This design was run with modified .lib files in place of the original ASAP7 PDK's. Gate delays, capacitances and power were changed (see the excerpt below), so these are not the results of the original ASAP7. The PDK's .lef, .gds and wire RC files are unchanged.

[src/rtl/gcd_sched.sv]
// Round-robin scheduler that shares one multi-cycle GCD engine among N_REQ requesters.
// Zero operands bypass the engine; an optional watchdog turns a hung engine into an error response.
module gcd_sched #(
   parameter int N_REQ       = 4,
   parameter int WIDTH       = 32,
   parameter int TIMEOUT_CYC = 0
) (
   input  logic                       csi_clk,
   input  logic                       rsi_reset_n,
   input  logic [N_REQ-1:0]           req_valid,
   output logic [N_REQ-1:0]           req_ready,
   input  logic [N_REQ*WIDTH-1:0]     req_a,
   input  logic [N_REQ*WIDTH-1:0]     req_b,
   output logic [N_REQ-1:0]           rsp_valid,
   input  logic [N_REQ-1:0]           rsp_ready,
   output logic [WIDTH-1:0]           rsp_result,
   output logic                       rsp_err,
   output logic                       eng_start,
   output logic [WIDTH-1:0]           eng_dataa,
   output logic [WIDTH-1:0]           eng_datab,
   input  logic                       eng_done,
   input  logic [WIDTH-1:0]           eng_result,
   output logic                       busy,
   output logic [$clog2(N_REQ)-1:0]   grant_id
);

   localparam int GW = $clog2(N_REQ);

   typedef enum logic [1:0] {S_IDLE, S_ISSUE, S_WAIT, S_RESP} state_t;

   state_t            state_q, state_d;
   logic [GW-1:0]     last_q, last_d;
   logic [GW-1:0]     grant_q, grant_d;
   logic [WIDTH-1:0]  a_q, a_d;
   logic [WIDTH-1:0]  b_q, b_d;
   logic [WIDTH-1:0]  res_q, res_d;
   logic              err_q, err_d;
   logic [31:0]       wd_q, wd_d;
   logic              wd_hit;

   logic [WIDTH-1:0]  a_arr [N_REQ];
   logic [WIDTH-1:0]  b_arr [N_REQ];
   logic              win_found;
   logic [GW-1:0]     win_idx;
   logic [GW:0]       cand;

   genvar gi;
   generate
      for (gi = 0; gi < N_REQ; gi++) begin : g_req
         assign a_arr[gi]     = req_a[gi*WIDTH +: WIDTH];
         assign b_arr[gi]     = req_b[gi*WIDTH +: WIDTH];
         assign rsp_valid[gi] = (state_q == S_RESP) && (grant_q == GW'(gi));
      end
   endgenerate

   // Search starts one past the last grantee and wraps modulo N_REQ.
   always_comb begin
      win_found = 1'b0;
      win_idx   = '0;
      cand      = '0;
      for (int k = 1; k <= N_REQ; k++) begin
         cand = {1'b0, last_q} + (GW+1)'(k);
         if (cand >= (GW+1)'(N_REQ)) begin
            cand = cand - (GW+1)'(N_REQ);
         end
         if (!win_found && req_valid[cand[GW-1:0]]) begin
            win_found = 1'b1;
            win_idx   = cand[GW-1:0];
         end
      end
   end

   assign wd_hit = (TIMEOUT_CYC != 0) && ((wd_q + 32'd1) == 32'(TIMEOUT_CYC));

   always_comb begin
      state_d   = state_q;
      last_d    = last_q;
      grant_d   = grant_q;
      a_d       = a_q;
      b_d       = b_q;
      res_d     = res_q;
      err_d     = err_q;
      wd_d      = wd_q;
      req_ready = '0;
      eng_start = 1'b0;
      case (state_q)
         S_IDLE: begin
            // req_ready is gated by reset so it drops the instant reset asserts.
            if (win_found && rsi_reset_n) begin
               req_ready[win_idx] = 1'b1;
               a_d     = a_arr[win_idx];
               b_d     = b_arr[win_idx];
               grant_d = win_idx;
               err_d   = 1'b0;
               if ((a_arr[win_idx] == '0) || (b_arr[win_idx] == '0)) begin
                  res_d   = a_arr[win_idx] | b_arr[win_idx];
                  state_d = S_RESP;
               end else begin
                  state_d = S_ISSUE;
               end
            end
         end
         S_ISSUE: begin
            eng_start = 1'b1;
            wd_d      = '0;
            state_d   = S_WAIT;
         end
         S_WAIT: begin
            wd_d = wd_q + 32'd1;
            if (eng_done) begin
               res_d   = eng_result;
               err_d   = 1'b0;
               state_d = S_RESP;
            end else if (wd_hit) begin
               res_d   = '0;
               err_d   = 1'b1;
               state_d = S_RESP;
            end
         end
         S_RESP: begin
            if (rsp_ready[grant_q]) begin
               last_d  = grant_q;
               state_d = S_IDLE;
            end
         end
         default: state_d = S_IDLE;
      endcase
   end

   always_ff @(posedge csi_clk or negedge rsi_reset_n) begin
      if (!rsi_reset_n) begin
         state_q <= S_IDLE;
         last_q  <= GW'(N_REQ-1);
         grant_q <= '0;
         a_q     <= '0;
         b_q     <= '0;
         res_q   <= '0;
         err_q   <= 1'b0;
         wd_q    <= '0;
      end else begin
         state_q <= state_d;
         last_q  <= last_d;
         grant_q <= grant_d;
         a_q     <= a_d;
         b_q     <= b_d;
         res_q   <= res_d;
         err_q   <= err_d;
         wd_q    <= wd_d;
      end
   end

   assign eng_dataa  = a_q;
   assign eng_datab  = b_q;
   assign rsp_result = res_q;
   assign rsp_err    = err_q;
   assign busy       = (state_q != S_IDLE);
   assign grant_id   = grant_q;

endmodule

[config.mk]
export PLATFORM = asap7
export DESIGN_NAME = gcd_sched
export DESIGN_NICKNAME = d
export VERILOG_FILES = /design/src/rtl/gcd_sched.sv
export SDC_FILE = /design/constraint.sdc
export NUM_CORES = 1
export LEC_CHECK = 0
export BC_NLDM_LIB_FILES = /design/modified/asap7sc7p5t_AO_RVT_FF_nldm_211120.lib /design/modified/asap7sc7p5t_INVBUF_RVT_FF_nldm_220122.lib /design/modified/asap7sc7p5t_OA_RVT_FF_nldm_211120.lib /design/modified/asap7sc7p5t_SIMPLE_RVT_FF_nldm_211120.lib /design/modified/asap7sc7p5t_SEQ_RVT_FF_nldm_220123.lib
export BUFFER_PORTS_ARGS = -buffer_cell BUFx2_ASAP7_75t_R
export CORE_MARGIN = 1
export CORE_UTILIZATION = 54
export CORNER = BC
export CTS_BUF_LIST = BUFx16f_ASAP7_75t_R
export CTS_CLUSTER_SIZE = 16
export DETAILED_ROUTE_END_ITERATION = 7
export PLACE_DENSITY = 0.89
export SYNTH_ARGS = -nofsm -noshare
export SYNTH_HDL_FRONTEND = slang
export SYNTH_SLANG_ARGS = --single-unit
[constraint.sdc]
# times in ps, capacitances in fF
create_clock -name csi_clk -period 910 [get_ports csi_clk]
set_input_delay 227.5 -clock csi_clk [delete_from_list [all_inputs] [get_ports csi_clk]]
set_output_delay 227.5 -clock csi_clk [all_outputs]
set_load 2 [all_outputs]
[asap7_excerpts/config.mk]
# Some lines of asap7/config.mk
# The design's config.mk overrides what is set with ?=.
export DONT_USE_CELLS          = *x1p*_ASAP7* *xp*_ASAP7*
export DONT_USE_CELLS          += SDF* ICG*
export IO_PLACER_H             ?= M4
export IO_PLACER_V             ?= M5
export MIN_ROUTING_LAYER       ?= M2
export MIN_CLK_ROUTING_LAYER   ?= M4
export MAX_ROUTING_LAYER       ?= M7
[asap7_excerpts/tech.lef]
# Some lines of asap7/lef/asap7_tech_1x_201209.lef
LAYER M2
  TYPE ROUTING ;
  DIRECTION HORIZONTAL ;
  WIDTH 0.018 ;
  PITCH 0.045 0.036 ;
END M2
LAYER M3
  TYPE ROUTING ;
  DIRECTION VERTICAL ;
  PITCH 0.036 ;
  WIDTH 0.018 ;
END M3
LAYER M4
  TYPE ROUTING ;
  DIRECTION HORIZONTAL ;
  PITCH 0.048 ;
  WIDTH 0.024 ;
END M4
LAYER M5
  TYPE ROUTING ;
  DIRECTION VERTICAL ;
  PITCH 0.048 ;
  WIDTH 0.024 ;
END M5
LAYER M6
  TYPE ROUTING ;
  DIRECTION HORIZONTAL ;
  PITCH 0.064 ;
  WIDTH 0.032 ;
END M6
LAYER M7
  TYPE ROUTING ;
  DIRECTION VERTICAL ;
  PITCH 0.064 ;
  WIDTH 0.032 ;
  TYPE ROUTING ;
  DIRECTION VERTICAL ;
END M7
# Some lines of asap7/lef/asap7sc7p5t_28_R_1x_220121a.lef
SITE asap7sc7p5t
  CLASS CORE ;
  SIZE 0.054 BY 0.270 ;
END asap7sc7p5t
[asap7_excerpts/setRC.tcl]
# Some lines of asap7/setRC.tcl
# Resistance in kohm and capacitance in fF, per um of wire. Final timing uses extracted values instead.
set_layer_rc -layer M2 -resistance 4.62311E-02 -capacitance 1.84542E-01
set_layer_rc -layer M3 -resistance 3.63251E-02 -capacitance 1.53955E-01
set_layer_rc -layer M4 -resistance 2.03083E-02 -capacitance 1.89434E-01
set_layer_rc -layer M5 -resistance 1.93005E-02 -capacitance 1.71593E-01
set_layer_rc -layer M6 -resistance 1.18619E-02 -capacitance 1.76146E-01
set_layer_rc -layer M7 -resistance 1.25311E-02 -capacitance 1.47030E-01
set_wire_rc -signal -resistance 3.23151E-02 -capacitance 1.73323E-01
set_wire_rc -clock -resistance 5.13971E-02 -capacitance 1.44549E-01
[asap7_excerpts/modified/cells.lib]
/* Modified .lib (not the original ASAP7 values) */
/* An excerpt, not the whole library; the values are the modified ones that the flow read. Cells:
   for some kinds of gate, the type with the most instances after synthesis of run 1. It also covers
   part of the worst setup path after layout of run 1. Delay tables are given for some arcs of that
   path, cut to the rows and columns near its slews and loads. Further tables are examples, with
   their first few index points only. Units and nominal conditions, the same in each file, are given
   once. Everything else is left out. */
/* /design/modified/asap7sc7p5t_AO_RVT_FF_nldm_211120.lib (modified) */
library (asap7sc7p5t_AO_RVT_FF_nldm_211120) {
  delay_model : table_lookup;
  capacitive_load_unit (1,ff);
  leakage_power_unit : "1pW";
  time_unit : "1ps";
  voltage_unit : "1V";
  input_threshold_pct_fall : 50;
  input_threshold_pct_rise : 50;
  nom_voltage : 0.77;
  output_threshold_pct_fall : 50;
  output_threshold_pct_rise : 50;
  slew_lower_threshold_pct_fall : 10;
  slew_lower_threshold_pct_rise : 10;
  slew_upper_threshold_pct_fall : 90;
  slew_upper_threshold_pct_rise : 90;
  lu_table_template (delay_template_7x7_x1) {
    variable_1 : input_net_transition;
    variable_2 : total_output_net_capacitance;
  }
  power_lut_template (power_template_7x7_x1) {
    variable_1 : input_transition_time;
    variable_2 : total_output_net_capacitance;
  }
  cell (AO21x1_ASAP7_75t_R) {
    area : 0.08748;
    leakage_power () {
      value : 28.7053;
    }
    pin (Y) {
      direction : output;
      function : "(A1 * A2) + (B)";
      timing () {
        related_pin : "A1";
        timing_sense : positive_unate;
        timing_type : combinational;
        cell_rise (delay_template_7x7_x1) {
          index_1 ("5, 10, 20");
          index_2 ("0.72, 1.44, 2.88");
          values ( \
            "11.6902, 13.8468, 17.7096", \
            "12.5226, 14.6827, 18.5404", \
            "13.9008, 16.1004, 19.9991" \
          );
        }
      }
      internal_power () {
        related_pin : "B";
        when : "(!A1 * !A2)";
        rise_power (power_template_7x7_x1) {
          index_1 ("5, 10");
          index_2 ("0.72, 1.44, 2.88");
          values ( \
            "0.151967, 0.159116, 0.165316", \
            "0.14467, 0.150553, 0.15697" \
          );
        }
      }
    }
    pin (A1) {
      direction : input;
      capacitance : 0.564207;
      rise_capacitance : 0.564207;
      fall_capacitance : 0.556553;
    }
    pin (A2) {
      direction : input;
      capacitance : 0.577097;
      rise_capacitance : 0.577097;
      fall_capacitance : 0.576941;
    }
    pin (B) {
      direction : input;
      capacitance : 0.577361;
      rise_capacitance : 0.570404;
      fall_capacitance : 0.577361;
    }
  }
}
/* /design/modified/asap7sc7p5t_INVBUF_RVT_FF_nldm_220122.lib (modified) */
library (asap7sc7p5t_INVBUF_RVT_FF_nldm_211120) {
  lu_table_template (delay_template_7x7_x1) {
    variable_1 : input_net_transition;
    variable_2 : total_output_net_capacitance;
  }
  cell (BUFx2_ASAP7_75t_R) {
    area : 0.0729;
    leakage_power () {
      value : 36.531;
    }
    pin (Y) {
      direction : output;
      function : "A";
      timing () {
        related_pin : "A";
        timing_sense : positive_unate;
        timing_type : combinational;
        cell_rise (delay_template_7x7_x1) {
          index_1 ("5, 10");
          index_2 ("1.44, 2.88, 5.76, 11.52, 23.04, 46.08, 92.16");
          values ( \
            "12.1913, 14.3885, 18.2846, 25.6566, 40.1487, 69.0216, 126.686", \
            "13.6562, 15.8478, 19.7462, 27.1169, 41.6051, 70.4743, 128.147" \
          );
        }
      }
    }
    pin (A) {
      direction : input;
      capacitance : 0.519338;
      rise_capacitance : 0.519338;
      fall_capacitance : 0.519035;
    }
  }
  cell (BUFx3_ASAP7_75t_R) {
    area : 0.08748;
    pin (Y) {
      direction : output;
      function : "A";
      timing () {
        related_pin : "A";
        timing_sense : positive_unate;
        timing_type : combinational;
        cell_rise (delay_template_7x7_x1) {
          index_1 ("40, 80, 160");
          index_2 ("23.04, 46.08, 92.16");
          values ( \
            "37.6758, 57.0711, 95.7286", \
            "42.3215, 61.7213, 100.514", \
            "48.1217, 67.6032, 106.289" \
          );
        }
      }
    }
    pin (A) {
      direction : input;
      capacitance : 0.624162;
      rise_capacitance : 0.624029;
      fall_capacitance : 0.624162;
    }
  }
  cell (INVx1_ASAP7_75t_R) {
    area : 0.04374;
    leakage_power () {
      value : 15.9819;
    }
    pin (Y) {
      direction : output;
      function : "!A";
      timing () {
        related_pin : "A";
        timing_sense : negative_unate;
        timing_type : combinational;
        cell_rise (delay_template_7x7_x1) {
          index_1 ("5, 10");
          index_2 ("0.72, 1.44");
          values ( \
            "4.32437, 5.96865", \
            "5.55498, 7.36882" \
          );
        }
      }
    }
    pin (A) {
      direction : input;
      capacitance : 0.526461;
      rise_capacitance : 0.526432;
      fall_capacitance : 0.526461;
    }
  }
}
/* /design/modified/asap7sc7p5t_OA_RVT_FF_nldm_211120.lib (modified) */
library (asap7sc7p5t_OA_RVT_FF_nldm_211120) {
  lu_table_template (delay_template_7x7_x1) {
    variable_1 : input_net_transition;
    variable_2 : total_output_net_capacitance;
  }
  power_lut_template (power_template_7x7_x1) {
    variable_1 : input_transition_time;
    variable_2 : total_output_net_capacitance;
  }
  cell (OA21x2_ASAP7_75t_R) {
    area : 0.10206;
    leakage_power () {
      value : 54.4608;
    }
    pin (Y) {
      direction : output;
      function : "(A1 * B) + (A2 * B)";
      timing () {
        related_pin : "A1";
        timing_sense : positive_unate;
        timing_type : combinational;
        cell_rise (delay_template_7x7_x1) {
          index_1 ("5, 10");
          index_2 ("1.44, 2.88, 5.76");
          values ( \
            "11.5195, 13.3833, 16.5759", \
            "12.5959, 14.4601, 17.6502" \
          );
        }
      }
      internal_power () {
        related_pin : "B";
        when : "(!A1 * A2)";
        rise_power (power_template_7x7_x1) {
          index_1 ("5, 10, 20");
          index_2 ("1.44, 2.88");
          values ( \
            "0.185724, 0.194319", \
            "0.180677, 0.188702", \
            "0.176609, 0.182351" \
          );
        }
      }
    }
    pin (A1) {
      direction : input;
      capacitance : 0.488502;
      rise_capacitance : 0.481995;
      fall_capacitance : 0.488502;
    }
    pin (A2) {
      direction : input;
      capacitance : 0.512307;
      rise_capacitance : 0.512307;
      fall_capacitance : 0.512253;
    }
    pin (B) {
      direction : input;
      capacitance : 0.502694;
      rise_capacitance : 0.502694;
      fall_capacitance : 0.497109;
    }
  }
}
/* /design/modified/asap7sc7p5t_SIMPLE_RVT_FF_nldm_211120.lib (modified) */
library (asap7sc7p5t_SIMPLE_RVT_FF_nldm_250407) {
  lu_table_template (delay_template_7x7) {
    variable_1 : input_net_transition;
    variable_2 : total_output_net_capacitance;
  }
  cell (AND2x2_ASAP7_75t_R) {
    area : 0.08748;
    cell_leakage_power : 68.5421;
    leakage_power () {
      value : 68.5421;
    }
    pin (Y) {
      direction : output;
      function : "(A * B)";
      timing () {
        related_pin : "A";
        timing_sense : positive_unate;
        timing_type : combinational;
        cell_rise (delay_template_7x7) {
          index_1 ("160, 320");
          index_2 ("1.44, 2.88");
          values ( \
            "20.3965, 22.5204", \
            "22.9836, 25.3901" \
          );
        }
      }
    }
    pin (A) {
      direction : input;
      capacitance : 0.593803;
      rise_capacitance : 0.593803;
      fall_capacitance : 0.581948;
    }
    pin (B) {
      direction : input;
      capacitance : 0.605862;
      rise_capacitance : 0.604946;
      fall_capacitance : 0.605862;
    }
  }
  cell (AND3x1_ASAP7_75t_R) {
    area : 0.08748;
    pin (Y) {
      direction : output;
      function : "(A * B * C)";
      timing () {
        related_pin : "C";
        timing_sense : positive_unate;
        timing_type : combinational;
        cell_rise (delay_template_7x7) {
          index_1 ("5, 10, 20, 40, 80, 160");
          index_2 ("0.72, 1.44, 2.88, 5.76, 11.52, 23.04, 46.08");
          values ( \
            "12.8508, 14.8045, 18.1436, 24.143, 35.5763, 58.2252, 103.439", \
            "13.353, 15.3032, 18.6442, 24.6379, 36.0842, 58.7365, 103.952", \
            "14.252, 16.2087, 19.5587, 25.5635, 37.0074, 59.6661, 104.876", \
            "15.5473, 17.5587, 20.9656, 27.0632, 38.5607, 61.2134, 106.422", \
            "17.5534, 19.6173, 23.0515, 29.1903, 40.7647, 63.5073, 108.724", \
            "20.2636, 22.4736, 26.0682, 32.3366, 43.953, 66.7151, 112.052" \
          );
        }
      }
    }
    pin (A) {
      direction : input;
      capacitance : 0.685988;
      rise_capacitance : 0.685043;
      fall_capacitance : 0.685988;
    }
    pin (B) {
      direction : input;
      capacitance : 0.643069;
      rise_capacitance : 0.643069;
      fall_capacitance : 0.63134;
    }
    pin (C) {
      direction : input;
      capacitance : 0.677688;
      rise_capacitance : 0.677688;
      fall_capacitance : 0.665152;
    }
  }
  cell (NAND2x1_ASAP7_75t_R) {
    area : 0.08748;
    cell_leakage_power : 54.0369;
    leakage_power () {
      value : 54.0369;
    }
    pin (Y) {
      direction : output;
      function : "(!A) + (!B)";
      timing () {
        related_pin : "A";
        timing_sense : negative_unate;
        timing_type : combinational;
        cell_rise (delay_template_7x7) {
          index_1 ("5, 10, 20");
          index_2 ("0.72, 1.44");
          values ( \
            "5.9713, 7.51304", \
            "7.23336, 8.78431", \
            "9.46661, 11.312" \
          );
        }
      }
    }
    pin (A) {
      direction : input;
      capacitance : 0.830815;
      rise_capacitance : 0.830815;
      fall_capacitance : 0.804889;
    }
    pin (B) {
      direction : input;
      capacitance : 0.832023;
      rise_capacitance : 0.830784;
      fall_capacitance : 0.832023;
    }
  }
  cell (NOR2x1_ASAP7_75t_R) {
    area : 0.08748;
    cell_leakage_power : 29.3587;
    leakage_power () {
      value : 29.3587;
    }
    pin (Y) {
      direction : output;
      function : "(!A * !B)";
      timing () {
        related_pin : "A";
        timing_sense : negative_unate;
        timing_type : combinational;
        cell_rise (delay_template_7x7) {
          index_1 ("5, 10");
          index_2 ("0.72, 1.44");
          values ( \
            "5.28561, 6.75721", \
            "6.23502, 7.75359" \
          );
        }
      }
    }
    pin (A) {
      direction : input;
      capacitance : 0.806186;
      rise_capacitance : 0.779035;
      fall_capacitance : 0.806186;
    }
    pin (B) {
      direction : input;
      capacitance : 0.817101;
      rise_capacitance : 0.817101;
      fall_capacitance : 0.81565;
    }
  }
  cell (OR3x1_ASAP7_75t_R) {
    area : 0.08748;
    cell_leakage_power : 37.1314;
    leakage_power () {
      value : 37.1314;
    }
    pin (Y) {
      direction : output;
      function : "(A) + (B) + (C)";
      timing () {
        related_pin : "A";
        timing_sense : positive_unate;
        timing_type : combinational;
        cell_rise (delay_template_7x7) {
          index_1 ("5, 10, 20");
          index_2 ("0.72, 1.44");
          values ( \
            "7.88857, 9.53222", \
            "8.99984, 10.6456", \
            "10.5177, 12.1872" \
          );
        }
      }
    }
    pin (A) {
      direction : input;
      capacitance : 0.555641;
      rise_capacitance : 0.555641;
      fall_capacitance : 0.554597;
    }
    pin (B) {
      direction : input;
      capacitance : 0.521209;
      rise_capacitance : 0.511241;
      fall_capacitance : 0.521209;
    }
    pin (C) {
      direction : input;
      capacitance : 0.549328;
      rise_capacitance : 0.538189;
      fall_capacitance : 0.549328;
    }
  }
  cell (TIEHIx1_ASAP7_75t_R) {
    area : 0.04374;
    cell_leakage_power : 0.56215;
    leakage_power () {
      value : 0.56215;
    }
    pin (H) {
      direction : output;
      function : "1";
    }
  }
}
/* /design/modified/asap7sc7p5t_SEQ_RVT_FF_nldm_220123.lib (modified) */
library (asap7sc7p5t_SEQ_RVT_FF_nldm_220123) {
  lu_table_template (delay_template_7x7) {
    variable_1 : input_net_transition;
    variable_2 : total_output_net_capacitance;
  }
  power_lut_template (passive_power_template_7x1) {
    variable_1 : input_transition_time;
  }
  cell (DFFASRHQNx1_ASAP7_75t_R) {
    area : 0.37908;
    leakage_power () {
      value : 89.6154;
    }
    pin (QN) {
      direction : output;
      function : "IQN";
      timing () {
        related_pin : "CLK";
        timing_sense : non_unate;
        timing_type : rising_edge;
        cell_rise (delay_template_7x7) {
          index_1 ("5, 10, 20");
          index_2 ("0.72, 1.44, 2.88");
          values ( \
            "31.0329, 33.9997, 38.8965", \
            "32.3056, 35.2808, 40.1801", \
            "34.5801, 37.5557, 42.4545" \
          );
        }
      }
    }
    pin (CLK) {
      direction : input;
      capacitance : 0.447805;
      rise_capacitance : 0.447805;
      fall_capacitance : 0.447633;
      internal_power () {
        when : "(!D * !RESETN * !SETN * !QN)";
        rise_power (passive_power_template_7x1) {
          index_1 ("5, 10, 20");
          values ( \
            "0.28098, 0.276914, 0.272976" \
          );
        }
      }
    }
    pin (D) {
      direction : input;
      capacitance : 0.554852;
      rise_capacitance : 0.554852;
      fall_capacitance : 0.552255;
    }
    pin (RESETN) {
      direction : input;
      capacitance : 0.714589;
      rise_capacitance : 0.714589;
      fall_capacitance : 0.71227;
    }
    pin (SETN) {
      direction : input;
      capacitance : 1.03637;
      rise_capacitance : 1.03428;
      fall_capacitance : 1.03637;
    }
    ff (IQN,IQNN) {
      clear : "!SETN";
      clocked_on : "CLK";
      next_state : "!D";
      preset : "!RESETN";
    }
  }
}
Results with the modified .lib:
Use of the excerpt's cells after synthesis of run 1
{"cell": "AO21x1", "count": 143, "total_area_um2": 12.510}
{"cell": "AND2x2", "count": 142, "total_area_um2": 12.422}
{"cell": "OA21x2", "count": 130, "total_area_um2": 13.268}
{"cell": "INVx1", "count": 103, "total_area_um2": 4.505}
{"cell": "DFFASRHQNx1", "count": 102, "total_area_um2": 38.666}
{"cell": "BUFx2", "count": 78, "total_area_um2": 5.686}
{"cell": "NAND2x1", "count": 44, "total_area_um2": 3.849}
{"cell": "OR3x1", "count": 31, "total_area_um2": 2.712}
{"cell": "AND3x1", "count": 13, "total_area_um2": 1.137}
{"cell": "BUFx3", "count": 8, "total_area_um2": 0.700}
{"cell": "NOR2x1", "count": 1, "total_area_um2": 0.087}
{"cell": "TIEHIx1", "count": 1, "total_area_um2": 0.044}
{"cell": "types not in the excerpt (14)", "count": 160, "total_area_um2": 20.412}
{"cell": "all cells", "count": 956, "total_area_um2": 115.998}

Slew, load and delay along the final worst setup path of run 1
Extracted parasitics: loads include the wires, and delays are computed at the effective capacitance, not at the whole load.
{"block": "layout_path_start", "path_type": "input-to-output", "port_arrival_ps": 227.5}
{"cell": "BUFx2", "arc": "A->Y", "edges": "rise->rise", "wire_delay_in_ps": 0.0, "input_transition_ps": 0.1, "fanout": 56, "load_cap_fF": 49.89, "cell_delay_ps": 61.8}
{"cell": "AND2x2", "arc": "A->Y", "edges": "rise->rise", "wire_delay_in_ps": 19.5, "input_transition_ps": 168.9, "fanout": 3, "load_cap_fF": 2.44, "cell_delay_ps": 22.0}
{"cell": "AND3x1", "arc": "C->Y", "edges": "rise->rise", "wire_delay_in_ps": 0.1, "input_transition_ps": 10.7, "fanout": 22, "load_cap_fF": 16.18, "cell_delay_ps": 43.0}
{"cell": "BUFx3", "arc": "A->Y", "edges": "rise->rise", "wire_delay_in_ps": 3.5, "input_transition_ps": 80.5, "fanout": 50, "load_cap_fF": 37.67, "cell_delay_ps": 50.0}
{"cell": "AND3x1", "arc": "C->Y", "edges": "rise->rise", "wire_delay_in_ps": 8.9, "input_transition_ps": 85.9, "fanout": 1, "load_cap_fF": 0.82, "cell_delay_ps": 18.0}
{"cell": "BUFx2", "arc": "A->Y", "edges": "rise->rise", "wire_delay_in_ps": 0.1, "input_transition_ps": 8.9, "fanout": 1, "load_cap_fF": 2.19, "cell_delay_ps": 14.3}
{"block": "layout_path_end", "arrival_time_ps": 469.1, "required_time_ps": 682.5, "path_slack_ps": 213.4}

Results with the modified .lib:
==> qor.txt, run 1 <==
worst setup path class = in2out
Post-CTS Resized = 0
Area growth syn-to-layout = 29.7%
vias in the first global route = 10300
Post-synth top flop = DFFASRHQNx1
CTS Buf Count = 9
worst-path maximum fanout = 56
commonest non-fill, non-tap cell in the layout = BUFx2
HP Class = reg2reg
Final HPWL DP = 3.20 mm
Max VDD drop = 0.00291 V
post-synth top area cell = DFFASRHQNx1
Post-CTS Setup Repair Bufs = 0
P per Cell Area = 8970 nW/µm²
Fmax = 1440 MHz
first-pass GRT wire length = 5.82 mm
Distinct cells, synth = 26
H-Tree Depth = 3
Clock Skews = 3.49 ps
RSZ-0062 raised after global routing = no
Routed M4 length = 800 µm
synthesized cell area = 116 µm²
slew at the pin closest to its max-slew limit = 196 ps
Final min period = 697 ps
GRT overflow = 0
CTS sink cnt = 102
Setup crit start kind = primary input
drt wl/cell = 2.67 µm
vias per inst = 7.65
Async SR Flop Fraction = 1.00
Clock Latency Late Sink = 36 ps
final core occ = 0.721
final wirelength = 4.01 mm
die width = 16.7 µm
initial DRC count = 449
design area = 150 µm²
total number of vias = 11500
crit end category = primary output
Synth top area share = 0.333
Yosys Warn Count = 1
ant diodes = 0
Hold Vio Cnt, Final = 0
Avg Cell Area, Syn = 0.121 µm²
Mapped Cells = 956
WP data required = 683 ps
Nets = 1691
top post-synthesis cells by area = DFFASRHQNx1 33%, OA21x2 11%, AO21x1 11%
Worst-path clk slew = 8 ps
leading cell types in the layout, fill and taps excluded = 406 x BUFx2, 143 x AO21x1, 142 x AND2x2, 130 x OA21x2, 103 x INVx1
CTS tree = built
chip height = 16.7 µm
status = finished, final reports clean
IO Count = 408
# hold bufs at CTS = 0
Static Leak = 41.0 nW
input/output buffers = 406
Initial Util = 0.556
setup TNS = 0 ps
DR DRC count = 0
fin cells = 1502
DR WL M3 = 1.81 mm
Placement Cell Area = 147 µm²
synthesized flop and latch total = 102
Slew headroom = 0.387
critical path arrival = 469 ps
placed cells = 1486
total of max-cap violations = 0
die area = 277 µm²
first-pass iteration count of the detailed router = 5
post-route M2 wirelength = 1.15 mm
share of cells above drive strength 1 = 0.552
core area = 209 µm²
Final Max Tran Viols = 0
Final Cycle Share = 0.765
routability cong. = 0.601
maximum clock insertion buffer count = 2
largest net degree at the start of global routing = 68
register area share after synthesis = 0.333
GRT Util Overall = 0.168
std cell rows = 53
Clock Tree Root = BUFx16f
antenna viol nets, final = 0
Final setup viols = 0
==> cell type report <==
class / count / area [µm²]
timing repair buffer: 414 / 30.5
tap: 106 / 3.09
tie: 103 / 4.51
clock buffer: 9 / 2.89
multi-input combinational: 658 / 65.7
fill: 1124 / 58.2
sequential: 102 / 38.7
clock inverter: 6 / 0.525
inverter: 104 / 4.56
==> worst paths after layout <==
kind | slack, ps | cells past startpoint | start | end
worst max-delay path | 213 | 6 | rsi_reset_n | req_ready[2]
worst min-delay path | 37 | 2 | rsp_result[24] | rsp_result[24]
worst max register to register | 402 | 12 | last_q[1] | rsp_result[29]
worst min register to register | 37 | 2 | rsp_result[24] | rsp_result[24]
max in group asynchronous | 571 | 2 | rsi_reset_n | eng_dataa[14]
min in group asynchronous | 224 | 1 | rsi_reset_n | rsp_result[5]
==> per-stage QoR <==
stage	setup slack, ps	total power, mW	hold slack (ps)
floorplan	331	0.994	35.1
global placement	227	1.17	36.3
detailed placement	224	1.18	36.4
CTS	223	1.33	36.7
global route	207	1.38	38.0
finish	213	1.35	36.5
==> worst max-delay path, cell delays in order <==
cell and delay [ps]:
BUFx2 62, AND2x2 22, AND3x1 43, BUFx3 50, AND3x1 18, BUFx2 14
==> flip-flops by register name (all words and copies together) (netlist names) <==
signal      count
eng_dataa      32
rsp_result     32
state_q         2
eng_datab      32
grant_id        2
last_q          2
==> Yosys cell counts, types with 7 or more instances <==
master,instances
DFFASRHQNx1,102
OR3x1,31
AO21x1,143
BUFx2,78
NAND2x1,44
BUFx3,8
OR5x1,7
OA21x2,130
AND2x2,142
INVx1,103
AO221x1,59
AND3x1,13
OA211x2,65
OR4x1,12
==> power by group <==
group,leakage (nW),switching [mW],internal (mW)
Combinational,34.0,0.435,0.481
Clock,1.42,0.0628,0.0952
Sequential,5.64,0.0375,0.238
==> layer usage <==
layer | vias to the layer above | part of all wire | track usage
M2 | 5738 | 0.29 | 0.356
M7 | - | 0 | 0
M3 | 1378 | 0.45 | 0.321
M5 | 4 | 0.063 | 0.0624
M1 | 4124 | - | -
M4 | 253 | 0.20 | 0.0908
M6 | 0 | 0.00050 | 0
==> logic make-up (layout without fill, tap and decap cells) <==
family | after synthesis | in the layout | share of synthesized area
AOI/OAI and AO/OA | 405 | 405 | 0.372
buffers and inverters | 194 | 533 | 0.0994
DFF | 102 | 102 | 0.333
other | 2 | 103 | 0.000754
and+or+nand+nor | 253 | 253 | 0.195
No activity file was read; power rests on OpenSTA's default activity.
==> inputs of run 2 (changes only) <==
--- a/config.mk
+++ b/config.mk
@@ -8,12 +8,12 @@
 export BC_NLDM_LIB_FILES = /design/modified/asap7sc7p5t_AO_RVT_FF_nldm_211120.lib /design/modified/asap7sc7p5t_INVBUF_RVT_FF_nldm_220122.lib /design/modified/asap7sc7p5t_OA_RVT_FF_nldm_211120.lib /design/modified/asap7sc7p5t_SIMPLE_RVT_FF_nldm_211120.lib /design/modified/asap7sc7p5t_SEQ_RVT_FF_nldm_220123.lib
 export BUFFER_PORTS_ARGS = -buffer_cell BUFx2_ASAP7_75t_R
 export CORE_MARGIN = 1
-export CORE_UTILIZATION = 54
+export CORE_UTILIZATION = 50
 export CORNER = BC
 export CTS_BUF_LIST = BUFx16f_ASAP7_75t_R
 export CTS_CLUSTER_SIZE = 16
 export DETAILED_ROUTE_END_ITERATION = 7
-export PLACE_DENSITY = 0.89
+export PLACE_DENSITY = 0.83
 export SYNTH_ARGS = -nofsm -noshare
 export SYNTH_HDL_FRONTEND = slang
 export SYNTH_SLANG_ARGS = --single-unit
==> constraint.sdc (replaced) <==
# times in ps, capacitances in fF
create_clock -name csi_clk -period 720 [get_ports csi_clk]
set_input_delay 180 -clock csi_clk [delete_from_list [all_inputs] [get_ports csi_clk]]
set_output_delay 180 -clock csi_clk [all_outputs]
set_load 2 [all_outputs]
Results with the modified .lib:
==> run 2 against run 1 <==
Clock power is 46% higher; clock-buffer cell count is 2 higher; via count is 1.2% higher; register-to-register slack worse by 150 ps; cell count is 0.53% higher; total power is 29% higher.
==> qor.txt, run 2 (same netlist as run 1, synthesis figures left out) <==
WP data required = 540 ps (was 683 ps)
Post-Route Hold Slack = 36.3 ps (was 36.5 ps)
critical path arrival = 391 ps (was 469 ps)
DR DRC count = 0 (unchanged)
CTS Buf Count = 9 (unchanged)
# fillers = 1317 (was 1124)
initial DRC count = 456 (was 449)
chip height = 17.2 µm (was 16.7 µm)
Clock Skews = 3.61 ps (was 3.49 ps)
slowest CP cell = OAI21x1 (was BUFx2)
final core occ = 0.661 (was 0.721)
worst-path maximum fanout = 67 (was 56)
routability cong. = 0.611 (was 0.601)
crit end category = primary output (unchanged)
CTS sink cnt = 102 (unchanged)
core area = 229 µm² (was 209 µm²)
fin cells = 1510 (was 1502)
GRT Util Overall = 0.166 (was 0.168)
drt wl/cell = 2.82 µm (was 2.67 µm)
IO Count = 408 (unchanged)
setup TNS = 0 ps (unchanged)
largest net degree at the start of global routing = 82 (was 68)
Hold Vio Cnt, Final = 0 (unchanged)
Final HPWL DP = 3.32 mm (was 3.20 mm)
Final setup viols = 0 (unchanged)
Post-CTS Resized = 0 (unchanged)
maximum clock insertion buffer count = 2 (unchanged)
Fmax = 1750 MHz
total power draw = 1.74 mW (was 1.35 mW)
post-route M2 wirelength = 1.23 mm (was 1.15 mm)
Final WS setup = 149 ps (was 213 ps)
Clock Tree Root = BUFx16f (unchanged)
Static Leak = 41.3 nW (was 41.0 nW)
Final Cycle Share = 0.793
placed cells = 1494 (was 1486)
Area growth syn-to-layout = 30.7% (was 29.7%)
die width = 17.2 µm (was 16.7 µm)
Post-CTS Setup Repair Bufs = 0 (unchanged)
share of cells above drive strength 1 = 0.553 (was 0.552)
Highest Signal Layer = M6 (unchanged)
std cell rows = 56 (was 53)
total of max-cap violations = 0 (unchanged)
input/output buffers = 406 (unchanged)
ant diodes = 0 (unchanged)
Final Max Tran Viols = 0 (unchanged)
DR WL M3 = 1.94 mm (was 1.81 mm)
Placement Cell Area = 147 µm² (about the same)
Setup crit start kind = primary input (unchanged)
vias per inst = 7.70 (was 7.65)
Clock Latency Late Sink = 36 ps (about the same)
CTS tree = built (unchanged)
die area = 297 µm² (was 277 µm²)
commonest non-fill, non-tap cell in the layout = BUFx2 (unchanged)
worst setup path class = in2out (unchanged)
slew at the pin closest to its max-slew limit = 195 ps (was 196 ps)
Max VDD drop = 0.00376 V (was 0.00291 V)
RSZ-0062 raised after global routing = no (unchanged)
Nets = 1692 (was 1691)
first-pass GRT wire length = 6.13 mm (was 5.82 mm)
first-pass iteration count of the detailed router = 4 (was 5)
Most common cell on crit path = BUFx2
H-Tree Depth = 3 (unchanged)
slowest stage delay, CP = 51 ps (was 62 ps)
GRT overflow = 0 (unchanged)
Worst-path clk slew = 14 ps (was 8 ps)
P per Cell Area = 11500 nW/µm² (was 8970 nW/µm²)
design area = 152 µm² (was 150 µm²)
leading cell types in the layout, fill and taps excluded = 406 x BUFx2, 143 x AO21x1, 142 x AND2x2, 130 x OA21x2, 103 x INVx1 (unchanged)
vias in the first global route = 10600 (was 10300)
critical path, cell by cell = BUFx2 > OAI21x1 > OA21x2 > AND3x1 > BUFx2 (was BUFx2 > AND2x2 > AND3x1 > BUFx3 > AND3x1 > BUFx2)
final wirelength = 4.26 mm (was 4.01 mm)
total number of vias = 11600 (was 11500)
status = finished, final reports clean (unchanged)
post-place setup slack = 155 ps (was 224 ps)
HP Class = reg2reg (unchanged)
# hold bufs at CTS = 0 (unchanged)
Routed M4 length = 838 µm (was 800 µm)
antenna viol nets, final = 0 (unchanged)
Initial Util = 0.506 (was 0.556)
Final min period = 571 ps
Slew headroom = 0.391 (was 0.387)
==> run 2: cell count changes in the layout (fill, tap and decap cells not counted), sizes merged <==
| cell | before | now |
|---|---|---|
| BUF | 423 | 426 |
| CKINVDC | 0 | 2 |
| INV | 110 | 107 |
==> run 2: final timing paths <==
check / slack (ps) / cells past startpoint / to / from
worst max-delay path: 149 / 5 / req_ready[2] / req_valid[1]
worst min-delay path: 36 / 2 / rsp_result[11] / rsp_result[11]
worst max register to register: 251 / 10 / rsp_result[29] / last_q[1]
worst min register to register: 36 / 2 / rsp_result[11] / rsp_result[11]
max in group asynchronous: 399 / 2 / last_q[1] / rsi_reset_n
min in group asynchronous: 161 / 1 / rsp_result[25] / rsi_reset_n
==> run 2: where the power goes <==
group / internal (mW) / switching [mW]
clock network: 0.145 / 0.0855
logic: 0.607 / 0.554
registers: 0.300 / 0.0460
==> run 2: layout make-up <==
type                       instances  area (µm²)  area share
sequential                       102        38.7       0.255
clock inverter                     5       0.889     0.00587
tie                              103        4.51      0.0297
tap                              112        3.27      0.0215
multi-input combinational        658        65.7       0.433
timing repair buffer             415        30.5       0.201
clock buffer                      11        3.53      0.0233
inverter                         104        4.56      0.0301
==> run 2: metal layers <==
layer  global-route usage  vias up
M7                      0        -
M6                      0        0
M5                 0.0544        2
M4                 0.0923      243
M3                  0.323     1404
M2                  0.350     5855
M1                      -     4127
==> run 2: worst max-delay path, delay by kind of cell <==
family | cells | cell delay (ps)
buffers and inverters | 2 | 29
AND/OR/NAND/NOR | 1 | 22
AO/OA/AOI/OAI | 2 | 101
==> inputs of run 3 (changes only) <==
==> constraint.sdc (replaced) <==
# times in ps, capacitances in fF
create_clock -name csi_clk -period 540 [get_ports csi_clk]
set_input_delay 135 -clock csi_clk [delete_from_list [all_inputs] [get_ports csi_clk]]
set_output_delay 135 -clock csi_clk [all_outputs]
set_load 2 [all_outputs]
Results with the modified .lib:
==> run 3 against run 2 <==
Sequential power grew 34%; non-clock buffer count grew 3; cell count grew 0.20%; critical endpoint is now rsp_result[30].
==> qor.txt, run 3 (same netlist as run 1, synthesis figures left out) <==
Hold Vio Cnt, Final = 0 (unchanged)
grt M2 use = 0.354 (was 0.350)
vias in the first global route = 10400 (was 10600)
GRT overflow = 0 (unchanged)
grt M4 use = 0.0918 (was 0.0923)
Post-CTS Setup Repair Bufs = 0 (unchanged)
WHS Path Cells = 2 (unchanged)
Final Max Tran Viols = 0 (unchanged)
total of max-cap violations = 0 (unchanged)
fin cells = 1513 (was 1510)
Max VDD drop = 0.00551 V (was 0.00376 V)
Most Crowded Layer GR = M2 (unchanged)
status = finished, final reports clean (unchanged)
Nets = 1695 (was 1692)
# hold bufs at CTS = 0 (unchanged)
CTS sink cnt = 102 (unchanged)
commonest non-fill, non-tap cell in the layout = BUFx2 (unchanged)
largest net degree at the start of global routing = 104 (was 82)
die width = 17.2 µm (unchanged)
first-pass iteration count of the detailed router = 4 (unchanged)
slew at the pin closest to its max-slew limit = 178 ps (was 195 ps)
worst setup path class = in2reg (was in2out)
crit end category = flip-flop (was primary output)
DR DRC count = 0 (unchanged)
Post-CTS Resized = 0 (unchanged)
HP Class = reg2reg (unchanged)
ant diodes = 0 (unchanged)
CP Launch Point = req_valid[3] (was req_valid[1])
worst r2r src = last_q[0] (was last_q[1])
Final HPWL DP = 3.32 mm (about the same)
Final setup viols = 0 (unchanged)
final wirelength = 4.23 mm (was 4.26 mm)
Static Leak = 41.5 nW (was 41.3 nW)
Final WS setup = 111 ps (was 149 ps)
vias per inst = 7.71 (was 7.70)
CTS tree = built (unchanged)
std cell rows = 56 (unchanged)
die area = 297 µm² (unchanged)
maximum clock insertion buffer count = 2 (unchanged)
H-Tree Depth = 3 (unchanged)
Hold EP = rsp_result[29] (was rsp_result[11])
Worst Reg-to-Reg Cells = 13 (was 10)
antenna viol nets, final = 0 (unchanged)
Final min period = 429 ps
chip height = 17.2 µm (unchanged)
Final Cycle Share = 0.794
total number of vias = 11700 (was 11600)
Area growth syn-to-layout = 31.0% (was 30.7%)
Initial Util = 0.506 (unchanged)
worst-path maximum fanout = 64 (was 67)
input/output buffers = 406 (unchanged)
IO Count = 408 (unchanged)
M3 Use GR = 0.315 (was 0.323)
CTS Buf Count = 9 (unchanged)
post-place setup slack = 101 ps (was 155 ps)
core area = 229 µm² (unchanged)
WP data required = 561 ps (was 540 ps)
GRT Util Overall = 0.166 (about the same)
RSZ-0062 raised after global routing = no (unchanged)
first-pass GRT wire length = 6.09 mm (was 6.13 mm)
Worst-path clk slew = 10 ps (was 14 ps)
Setup crit start kind = primary input (unchanged)
Post-Route Hold Slack = 36.3 ps (about the same)
routability cong. = 0.610 (was 0.611)
Slew headroom = 0.445 (was 0.391)
share of cells above drive strength 1 = 0.554 (was 0.553)
Reg2Reg Setup Slack = 177 ps (was 251 ps)
Clock Tree Root = BUFx16f (unchanged)
Clock Skews = 4.71 ps (was 3.61 ps)
Clock Latency Late Sink = 37 ps (was 36 ps)
leading cell types in the layout, fill and taps excluded = 406 x BUFx2, 143 x AO21x1, 142 x AND2x2, 130 x OA21x2, 103 x INVx1 (unchanged)
Fmax = 2330 MHz
P per Cell Area = 15400 nW/µm² (was 11500 nW/µm²)
initial DRC count = 403 (was 456)
FF-to-FF End = rsp_result[30] (was rsp_result[29])
drt wl/cell = 2.80 µm (was 2.82 µm)
Min-Delay Startpoint = rsp_result[29] (was rsp_result[11])
placed cells = 1497 (was 1494)
critical path arrival = 450 ps (was 391 ps)
setup TNS = 0 ps (unchanged)
[run 3: report_power, final]
group          internal [mW]  switching, mW
registers              0.401         0.0611
clock network          0.209          0.112
logic                  0.808          0.744
[run 3: how the worst max path moves through the flow]
stage                endpoint  slack [ps]  cells past startpoint
2_1_floorplan    req_ready[1]         146                      8
4_1_cts          req_ready[2]         117                      8
3_5_place_dp   rsp_result[28]         101                     14
5_1_grt        rsp_result[29]         110                     14
6_report       rsp_result[30]         111                     14
3_3_place_gp    rsp_result[5]         106                     14
[run 3: layout make-up]
| cell class | count | area [µm²] |
|---|---|---|
| Fill cell | 1312 | 77.5 |
| Multi-Input combinational cell | 658 | 65.7 |
| Sequential cell | 102 | 38.7 |
| Timing Repair Buffer | 418 | 30.8 |
| Inverter | 104 | 4.56 |
| Tie cell | 103 | 4.51 |
| Clock buffer | 12 | 3.85 |
| Tap cell | 112 | 3.27 |
| Clock inverter | 4 | 0.569 |
[run 3: critical path: stages]
cell and delay [ps]:
BUFx2 15, OR2x2 14, OA31x2 17, BUFx3 30, OA211x2 34, AO221x1 20
OA21x2 11, OR4x1 22, OR5x1 26, OR4x1 23, AO31x2 15, BUFx6f 18
NAND2x1 14, OA21x2 12
[run 3: layer usage]
layer / vias to the layer above / wire length (µm)
M4: 224 / 763
M7: - / 0
M2: 6074 / 1310
M5: 2 / 234
M3: 1230 / 1920
M6: 0 / 0
M1: 4133 / -
[run 3: stage by stage]
| step | util | total power [mW] | instance area [µm²] |
|---|---|---|---|
| after floorplan | - | 1.68 | 120 |
| after detailed placement | 0.643 | 2.00 | 148 |
| after global placement | 0.643 | 1.99 | 148 |
| final | 0.662 | 2.33 | 152 |
| after global routing | 0.662 | 2.40 | 152 |
| after CTS | 0.662 | 2.32 | 152 |
